`src/rtl/cu_pkg.sv`:
```
// Shared types and constants for the hard-wired control sequencer: states,
// IR field positions, opcode/ALU encodings and the opcode classifier function.
package cu_pkg;

  typedef enum logic [3:0] {RST, T0, T1, T2, T3, T4, T5, T6, HALT} state_e;

  typedef enum logic [2:0] {
    CLS_ALU, CLS_IMM, CLS_MULDIV, CLS_NOP, CLS_HALT, CLS_ILLEGAL
  } op_class_e;

  localparam int OPCODE_MSB = 31;
  localparam int OPCODE_LSB = 27;
  localparam int RA_MSB     = 26;
  localparam int RA_LSB     = 23;
  localparam int RB_MSB     = 22;
  localparam int RB_LSB     = 19;
  localparam int RC_MSB     = 18;
  localparam int RC_LSB     = 15;

  localparam logic [4:0] OP_ADD  = 5'b00011;
  localparam logic [4:0] OP_SUB  = 5'b00100;
  localparam logic [4:0] OP_AND  = 5'b00101;
  localparam logic [4:0] OP_OR   = 5'b00110;
  localparam logic [4:0] OP_ROR  = 5'b00111;
  localparam logic [4:0] OP_ROL  = 5'b01000;
  localparam logic [4:0] OP_SHR  = 5'b01001;
  localparam logic [4:0] OP_SHL  = 5'b01011;
  localparam logic [4:0] OP_ADDI = 5'b01100;
  localparam logic [4:0] OP_ANDI = 5'b01101;
  localparam logic [4:0] OP_ORI  = 5'b01110;
  localparam logic [4:0] OP_MUL  = 5'b01111;
  localparam logic [4:0] OP_DIV  = 5'b10000;
  localparam logic [4:0] OP_NOP  = 5'b11010;
  localparam logic [4:0] OP_HALT = 5'b11011;

  localparam logic [4:0] ALU_ADD = 5'b00001;
  localparam logic [4:0] ALU_SUB = 5'b00010;
  localparam logic [4:0] ALU_AND = 5'b01000;
  localparam logic [4:0] ALU_OR  = 5'b01001;
  localparam logic [4:0] ALU_ROR = 5'b01010;
  localparam logic [4:0] ALU_ROL = 5'b01011;
  localparam logic [4:0] ALU_SHR = 5'b01100;
  localparam logic [4:0] ALU_SHL = 5'b01101;
  localparam logic [4:0] ALU_MUL = 5'b01110;
  localparam logic [4:0] ALU_DIV = 5'b01111;

  typedef struct packed {
    op_class_e  cls;
    logic [4:0] alu;
  } op_info_t;

  function automatic op_info_t decode_op(input logic [4:0] opcode);
    op_info_t info;
    info.cls = CLS_ILLEGAL;
    info.alu = '0;
    case (opcode)
      OP_ADD:  begin info.cls = CLS_ALU;    info.alu = ALU_ADD; end
      OP_SUB:  begin info.cls = CLS_ALU;    info.alu = ALU_SUB; end
      OP_AND:  begin info.cls = CLS_ALU;    info.alu = ALU_AND; end
      OP_OR:   begin info.cls = CLS_ALU;    info.alu = ALU_OR;  end
      OP_ROR:  begin info.cls = CLS_ALU;    info.alu = ALU_ROR; end
      OP_ROL:  begin info.cls = CLS_ALU;    info.alu = ALU_ROL; end
      OP_SHR:  begin info.cls = CLS_ALU;    info.alu = ALU_SHR; end
      OP_SHL:  begin info.cls = CLS_ALU;    info.alu = ALU_SHL; end
      OP_ADDI: begin info.cls = CLS_IMM;    info.alu = ALU_ADD; end
      OP_ANDI: begin info.cls = CLS_IMM;    info.alu = ALU_AND; end
      OP_ORI:  begin info.cls = CLS_IMM;    info.alu = ALU_OR;  end
      OP_MUL:  begin info.cls = CLS_MULDIV; info.alu = ALU_MUL; end
      OP_DIV:  begin info.cls = CLS_MULDIV; info.alu = ALU_DIV; end
      OP_NOP:  info.cls = CLS_NOP;
      OP_HALT: info.cls = CLS_HALT;
      default: info.cls = CLS_ILLEGAL;
    endcase
    return info;
  endfunction

endpackage

```
`src/rtl/cu_decode.sv`:
```
// Combinational opcode classifier: maps the IR opcode field to an
// instruction class and the ALU operation code it requires.
module cu_decode
  import cu_pkg::*;
(
  input  logic [4:0] opcode,
  output op_class_e  cls,
  output logic [4:0] alu
);

  op_info_t info;

  assign info = decode_op(opcode);
  assign cls  = info.cls;
  assign alu  = info.alu;

endmodule

```
`src/rtl/control_sequencer.sv`:
```
// Hard-wired control unit: fetch T0-T2, decode in T3, execute T4-T6.
// Optional ILLEGAL_TRAP_EN: unlisted opcodes halt and raise `illegal`.
module control_sequencer
  import cu_pkg::*;
#(
  parameter int NUM_REGS = 16,
  parameter int OPW      = 5
) (
  input  logic                clk,
  input  logic                clr,
  input  logic [31:0]         IR,
  output logic                PCout,
  output logic                Zlowout,
  output logic                ZHighout,
  output logic                MDRout,
  output logic                HIout,
  output logic                LOout,
  output logic                Cout,
  output logic                InPortout,
  output logic                MARin,
  output logic                PCin,
  output logic                MDRin,
  output logic                IRin,
  output logic                Yin,
  output logic                HIin,
  output logic                LOin,
  output logic                ZHIin,
  output logic                ZLOin,
  output logic                Cin,
  output logic                IncPC,
  output logic                Read,
  output logic                branch_flag,
  output logic [OPW-1:0]      operation,
  output logic [NUM_REGS-1:0] enableReg,
  output logic [NUM_REGS-1:0] Rout,
`ifdef ILLEGAL_TRAP_EN
  output logic                illegal,
`endif
  output logic                halted
);

  localparam logic [NUM_REGS-1:0] ONE = NUM_REGS'(1);

  state_e     state, next;
  op_class_e  cls;
  logic [4:0] alu;
  logic [3:0] ra, rb, rc;
  logic       unused_ir;

  assign ra        = IR[RA_MSB:RA_LSB];
  assign rb        = IR[RB_MSB:RB_LSB];
  assign rc        = IR[RC_MSB:RC_LSB];
  assign unused_ir = ^IR[RC_LSB-1:0];

  cu_decode u_decode (
    .opcode (IR[OPCODE_MSB:OPCODE_LSB]),
    .cls    (cls),
    .alu    (alu)
  );

  function automatic logic [NUM_REGS-1:0] onehot(input logic [3:0] idx);
    return ONE << (32'(idx) % NUM_REGS);
  endfunction

  always_ff @(posedge clk) begin
    if (clr) state <= RST;
    else     state <= next;
  end

  always_comb begin
    next        = state;
    PCout       = 1'b0;
    Zlowout     = 1'b0;
    ZHighout    = 1'b0;
    MDRout      = 1'b0;
    HIout       = 1'b0;
    LOout       = 1'b0;
    Cout        = 1'b0;
    InPortout   = 1'b0;
    MARin       = 1'b0;
    PCin        = 1'b0;
    MDRin       = 1'b0;
    IRin        = 1'b0;
    Yin         = 1'b0;
    HIin        = 1'b0;
    LOin        = 1'b0;
    ZHIin       = 1'b0;
    ZLOin       = 1'b0;
    Cin         = 1'b0;
    IncPC       = 1'b0;
    Read        = 1'b0;
    branch_flag = 1'b0;
    operation   = '0;
    enableReg   = '0;
    Rout        = '0;
    halted      = 1'b0;
    case (state)
      RST: next = T0;
      T0: begin
        PCout = 1'b1; MARin = 1'b1; IncPC = 1'b1; ZLOin = 1'b1;
        next  = T1;
      end
      T1: begin
        Zlowout = 1'b1; PCin = 1'b1; Read = 1'b1; MDRin = 1'b1;
        next    = T2;
      end
      T2: begin
        MDRout = 1'b1; IRin = 1'b1;
        next   = T3;
      end
      // IR holds the freshly fetched instruction from here on, so T3 decodes.
      T3: begin
        case (cls)
          CLS_ALU, CLS_IMM, CLS_MULDIV: begin
            Rout = onehot(rb);
            Yin  = 1'b1;
            next = T4;
          end
          CLS_HALT: next = HALT;
`ifdef ILLEGAL_TRAP_EN
          CLS_ILLEGAL: next = HALT;
`else
          CLS_ILLEGAL: next = T0;
`endif
          default: next = T0;
        endcase
      end
      T4: begin
        ZLOin     = 1'b1;
        operation = OPW'(alu);
        if (cls == CLS_IMM) Cout = 1'b1;
        else                Rout = onehot(rc);
        if (cls == CLS_MULDIV) ZHIin = 1'b1;
        next = T5;
      end
      T5: begin
        Zlowout = 1'b1;
        if (cls == CLS_MULDIV) begin
          LOin = 1'b1;
          next = T6;
        end else begin
          enableReg = onehot(ra);
          next      = T0;
        end
      end
      T6: begin
        ZHighout = 1'b1; HIin = 1'b1;
        next     = T0;
      end
      HALT: begin
        halted = 1'b1;
        next   = HALT;
      end
      default: next = RST;
    endcase
  end

`ifdef ILLEGAL_TRAP_EN
  always_ff @(posedge clk) begin
    if (clr)                                   illegal <= 1'b0;
    else if (state == T3 && cls == CLS_ILLEGAL) illegal <= 1'b1;
  end
`endif

endmodule
```
`config.mk`:
```
export PLATFORM = ihp-sg13g2
export DESIGN_NAME = control_sequencer
export DESIGN_NICKNAME = d
export VERILOG_FILES = /design/src/rtl/cu_pkg.sv /design/src/rtl/cu_decode.sv /design/src/rtl/control_sequencer.sv
export SDC_FILE = /design/constraint.sdc
export NUM_CORES = 1
export LEC_CHECK = 0
export ABC_AREA = 1
export BUFFER_PORTS_ARGS = -buffer_cell sg13g2_buf_2
export CELL_PAD_IN_SITES_DETAIL_PLACEMENT = 0
export CELL_PAD_IN_SITES_GLOBAL_PLACEMENT = 1
export CORE_ASPECT_RATIO = 0.5
export CORE_MARGIN = 24
export CORE_UTILIZATION = 26
export DETAILED_ROUTE_END_ITERATION = 7
export PLACE_DENSITY = 0.79
export SKIP_CTS_REPAIR_TIMING = 1
export SLEW_MARGIN = 20
export SYNTH_ARGS = -nofsm -noshare
export SYNTH_HDL_FRONTEND = slang
export SYNTH_SLANG_ARGS = --single-unit
```
`constraint.sdc`:
```
create_clock -name clk -period 1.19 [get_ports clk]
set_clock_uncertainty 0.1 [all_clocks]
set_input_delay 0.238 -clock clk [delete_from_list [all_inputs] [get_ports clk]]
set_output_delay 0.238 -clock clk [all_outputs]
set_load 0.05 [all_outputs]
```
==> run_results.csv, run 1 <==
group,metric,value,unit
run_status,status,"complete, but fails checks",
run_status,violations,"setup timing",
worst_setup_path,startpoint_type,"input pin",
synthesis,synth_comb_area_leader,"simple AND/OR/NAND/NOR gates",
clock_tree,numCtsBuffers,3,
worst_hold_path,holdPathStages,4,
final_layout,layout.nets,404,
worst_setup_path,endpoint_kind,"output pin",
worst_setup_path,worstPathArrival,1150,ps
final_layout,largest_register_ffs,4,
worst_setup_path,path_max_fanout,6,
synthesis,syn_area,0.00202,sq mm
floorplan,ios,93,
drt,routed_wl,8.99,mm
drt,drt-initial-drc-count,81,
worst_hold_path,hold_class,"input pin to flip-flop",
synthesis,yosys.area.top_type,"nand2_1",
synthesis,yosys.area_share.simple,0.650,
timing,worst_slew_pin_slew,246,ps
placement,hpwl,6.39,mm
timing,hold_viol,0,
floorplan,die_area,0.0191,sq mm
timing,rsz0062_at_grt,"yes",
clock_tree,cts.clk_slew.worst_paths,30,ps
global_routing,antenna_found_initial,0,
clock_tree,cts.sinks,4,
timing,setup_violations,51,
placement,gp_congestion,0.503,
run,cap_violations,0,
synthesis,netlist_instances,218,
synthesis,synthTopCellsByCount,"50 x nand2_1, 32 x nor2_1, 28 x nand3_1",
synthesis,yosysSeqAreaShare,0.0968,
synthesis,synth_most_common_cell,"nand2_1",
drt,via_per_inst,5.40,
final_layout,top_register,"state",
timing,slew_viol_final,0,
floorplan,fp.dieH,110,microns
worst_setup_path,cp.required,850,ps
drt,final_antenna_net_count,0,
final_layout,syn2layout_area_growth,131,%
synthesis,ys_types,26,
clock_tree,clk_latency,160,ps
clock_tree,htreeDepth,1,
global_routing,grt_pass1_wl,11.1,mm
final_layout,reg.largest.list,"state x4",
timing,slew_headroom,0.902,
pwr,powerDensity,176,mW/mm^2
global_routing,grt_usage,0.0485,
pwr,leakagePower,216,nW
floorplan,die_width,173,microns
clock_tree,cts-root-buf,"buf_4",
timing,finalSetupTns,-11090,ps
clock_tree,cts_tree,"done",
global_routing,grt_max_degree,9,
final_layout,layout-drive-gt1-share,0.556,
worst_hold_path,min_from,"clr",
drt,drc,0,
pwr,ir_drop,7520,uV
drt,drt-wirelength-per-cell,24.4,microns
synthesis,yosys.area.top_type_share,0.179,
timing,max_freq,671,MHz
worst_hold_path,min_to,"state[0]$_SDFF_PP0_",
synthesis,muxShareOfSynthArea,0,
synthesis,synth.area.top_cells,"nand2_1 18%, nand3_1 13%, nor2_1 11%",
global_routing,grt_pass1_vias,1766,
floorplan,coreArea,0.00708,sq mm
worst_setup_path,rrSetupSlack,-120,ps
worst_setup_path,reg2reg_from,"state[1]$_SDFF_PP0_",
worst_setup_path,worstSetupPathType,"input pin to output pin",
worst_setup_path,worstReg2RegEnd,"state[1]$_SDFF_PP0_",
drt,via_count,1991,
final_layout,antenna_cells,0,
timing,fin_crit_sh,1.25,
synthesis,ys_warn_count,1,
floorplan,initial_core_util,0.286,
drt,firstDrtPassIters,4,
clock_tree,clock_tree.buffer_depth,2,
timing,drv_fanout,0,
timing,postLayoutSetupSlackWorst,-300,ps
placement,port_buffers,71,
worst_setup_path,rr_worst_depth,11,
floorplan,placementRows,15,
global_routing,gr-total-overflow,0,
timing,period_minus_slack,1490,ps
floorplan,nWellTaps,0,
synthesis,synth_compound_area_frac,0.0510,
synthesis,ys_ff_latch,4,
synthesis,synth_ff_type,"dfrbpq_1",
timing,whs,234,ps
synthesis,synth_xor_area_frac,0.00717,
synthesis,syn_avg_cell_area,9.29,sq um
## cells by family after synthesis
logic type	after synthesis
AND/OR/NAND/NOR	154
buffers and inverters	46
AO/OA/AOI/OAI	11
flip-flops	4
other	2
XOR/XNOR	1
## area by class of cell
class	count	area (sq um)
Multi-Input combinational cell	166	1750
Tie cell	10	72.6
Timing Repair Buffer	160	2430
Sequential cell	4	203
Fill cell	341	2400
Clock buffer	4	50.8
Inverter	25	165
## cell usage in the layout, fill, tap and decap left out, types with 6 or more instances in the layout
master / synthesis / final
buf_1: 14 / 62
buf_2: 0 / 21
buf_4: 3 / 12
buf_8: 4 / 67
inv_1: 22 / 13
inv_2: 3 / 10
nand2_1: 50 / 7
nand2_2: 1 / 44
nand3_1: 28 / 28
nor2_2: 1 / 29
nor3_1: 13 / 10
nor4_1: 18 / 17
tielo: 1 / 6
## report_power, final
group	total [mW]	switching (mW)	internal, mW
Sequential	0.201	0.00586	0.195
Combinational	0.478	0.257	0.222
Clock	0.144	0.0431	0.101
## routing by layer
metal   track usage  part of all wire  vias to the layer above  wire length, microns
Metal2        0.128              0.60                      930                  5400
Metal4            0             0.031                        0                   279
Metal3       0.0730              0.37                       55                  3300
Metal1            -                 -                     1006                     -
Metal5            0                 0                        -                     0
## worst max-delay path, stage by stage
cell	delay, ps
buf_4	70
nor2_2	70
nand3_1	160
nand2_2	90
nor2_2	50
nand2_2	100
buf_8	110
nand3_1	100
nand2_2	70
buf_8	90
## through the flow
stage	total power, mW	util	instance area, sq um	instances	setup WS, ps
after floorplan	0.417	-	2300	226	-339
after global placement	0.514	0.448	3170	330	-301
after detailed placement	0.521	0.448	3170	330	-318
after CTS	0.667	0.455	3220	334	-321
after global routing	0.865	0.662	4680	369	-367
final	0.823	0.662	4680	369	-300
## how the worst max path moves through the flow
stage / startpoint / to
CTS: IR[27] / Rout[13]
floorplan: state[0]$_SDFF_PP0_ / Rout[0]
finish: IR[30] / Rout[1]
global placement: IR[27] / Rout[3]
detailed placement: IR[27] / Rout[13]
global route: IR[29] / Rout[5]
Power figures use the tool's default switching activity.
==> inputs of run 2 (changes only) <==
- BUFFER_PORTS_ARGS: -buffer_cell sg13g2_buf_2 -> not set
- CORE_ASPECT_RATIO: 0.5 -> not set
- CORE_UTILIZATION: 26 -> 39
- CTS_BUF_LIST: not set -> sg13g2_buf_4
- DONT_BUFFER_PORTS: not set -> 1
==> run_results.csv, run 2 (synthesis results as in run 1) <==
group,metric,value,unit
run_status,status,"complete, but fails checks",
run_status,violations,"setup timing",
global_routing,grt_pass1_vias,1530,
worst_setup_path,worst_path_most_repeated_cell,"buf_8",
worst_setup_path,endpoint_kind,"output pin",
floorplan,initial_core_util,0.413,
pwr,power_frac_clock,0.203,
worst_setup_path,crit_end,"Rout[8]",
worst_setup_path,slowest_delay,210,ps
drt,drt-wirelength-per-cell,26.7,microns
timing,fin_crit_sh,1.30,
floorplan,ios,93,
drt,route.metal4.wl,864,microns
drt,routed_wl,8.56,mm
drt,top_layer,"Metal5",
worst_setup_path,worstSetupPathType,"flip-flop to output pin",
worst_setup_path,reg2reg_from,"state[3]$_SDFF_PP0_",
global_routing,antenna_found_initial,0,
floorplan,coreArea,0.00490,sq mm
drt,drt-initial-drc-count,109,
drt,via_per_inst,5.94,
placement,dpl_cell_area,0.00353,sq mm
clock_tree,clock_tree.buffer_depth,2,
pwr,combinationalPowerShare,0.499,
run,cap_violations,0,
global_routing,grt_pass1_wl,10.4,mm
clock_tree,cts_tree,"done",
floorplan,fp.dieH,120,microns
clock_tree,cts-root-buf,"buf_4",
timing,slew_headroom,0.881,
clock_tree,cts.clk_slew.worst_paths,30,ps
drt,final_antenna_net_count,0,
pwr,ir_drop,2780,uV
timing,rsz0062_at_grt,"yes",
timing,drv_fanout,0,
timing,worst_slew_pin_slew,298,ps
clock_tree,cts.sinks,4,
worst_setup_path,path_cells,"buf_4, nor3_2, nand3_1, nor2b_2, buf_8, nand2_1, nand2_2, buf_8",
timing,hold_viol,0,
placement,gp_congestion,0.566,
final_layout,syn2layout_area_growth,98.5,%
final_layout,top_register,"state",
floorplan,nWellTaps,0,
placement,dpl.cell_count,298,
final_layout,largest_register_ffs,4,
pwr,powerDensity,170,mW/mm^2
worst_setup_path,cp.required,850,ps
placement,pre_cts_slack,-203,ps
placement,port_buffers,0,
worst_setup_path,rr_worst_depth,8,
worst_setup_path,path_max_fanout,8,
worst_setup_path,worstReg2RegEnd,"state[2]$_SDFF_PP0_",
worst_setup_path,startpoint,"state[3]$_SDFF_PP0_",
clock_tree,clk_latency,160,ps
timing,slew_viol_final,0,
pwr,p_int,426,uW
placement,hpwl,6.21,mm
final_layout,layout-drive-gt1-share,0.480,
worst_setup_path,rrSetupSlack,-100,ps
worst_setup_path,crit_slowest_cell,"dfrbpq_2",
global_routing,gr-total-overflow,0,
worst_setup_path,startpoint_type,"flip-flop",
drt,firstDrtPassIters,4,
worst_setup_path,worstPathArrival,1200,ps
drt,wl_metal3,3.27,mm
clock_tree,numCtsBuffers,3,
drt,via_count,1906,
final_layout,mostFrequentLayoutCells,"57 x buf_8, 45 x buf_1, 35 x nand2_2, 28 x nand3_1, 25 x nor2_2",
final_layout,stdcell_area,0.00402,sq mm
pwr,leakagePower,113,nW
pwr,power,684,uW
drt,drt-metal2-wl,4.42,mm
final_layout,final_common_cell,"buf_8",
timing,whs,175,ps
drt,drc,0,
pwr,swShare,0.377,
floorplan,placementRows,18,
global_routing,grt_usage,0.0656,
final_layout,reg.largest.list,"state x4",
timing,postLayoutSetupSlackWorst,-352,ps
timing,setup_violations,51,
final_layout,antenna_cells,0,
timing,period_minus_slack,1540,ps
timing,max_freq,648,MHz
floorplan,die_width,120,microns
global_routing,grt_max_degree,10,
floorplan,die_area,0.0144,sq mm
final_layout,layout.nets,356,
worst_hold_path,hold_class,"input pin to flip-flop",
final_layout,instances_no_fill,321,
pwr,sequentialPowerShare,0.298,
clock_tree,htreeDepth,1,
pwr,p_sw,258,uW
[run 2: layer usage]
layer / vias up / GRT usage
Metal5: - / 0
Metal4: 2 / 0
Metal2: 879 / 0.180
Metal3: 119 / 0.0929
Metal1: 906 / -
[run 2: final cells by class]
cell class                      instances  area, sq um
Timing Repair Buffer                  112         1840
Multi-Input combinational cell        166         1700
Fill cell                             190          880
Sequential cell                         4          203
Inverter                               25          156
Tie cell                               10         72.6
Clock buffer                            3         43.5
Clock inverter                          1         5.44
[run 2: worst min-delay path by stage]
stage | startpoint | to | slack (ps) | cells past startpoint
floorplan | state[1]$_SDFF_PP0_ | state[0]$_SDFF_PP0_ | 260 | 2
global placement | state[3]$_SDFF_PP0_ | state[3]$_SDFF_PP0_ | 310 | 3
detailed placement | state[3]$_SDFF_PP0_ | state[3]$_SDFF_PP0_ | 310 | 3
CTS | IR[29] | state[3]$_SDFF_PP0_ | 160 | 3
global route | IR[29] | state[3]$_SDFF_PP0_ | 190 | 3
finish | IR[29] | state[3]$_SDFF_PP0_ | 180 | 3
[run 2: power by group through the flow]
stage	sequential (mW)	clock [mW]	combinational, mW
floorplan	0.204	0	0.213
detailed placement	0.203	0	0.283
global route	0.204	0.151	0.364
CTS	0.201	0.136	0.283
global placement	0.202	0	0.275
finish	0.204	0.139	0.342
[run 2: through the flow]
| step | utilization | TNS [ps] |
|---|---|---|
| 5_1_grt | 0.820 | -16980 |
| 4_1_cts | 0.731 | -11010 |
| 3_5_place_dp | 0.721 | -6070 |
| 6_report | 0.820 | -12900 |
| 2_1_floorplan | - | -9110 |
| 3_3_place_gp | 0.721 | -5200 |
[run 2: critical path: cells and delay by family, from the launching register on]
family / cells / cell delay, ps
and+or+nand+nor: 5 / 530
buffers and inverters: 3 / 290
DFF: 1 / 210
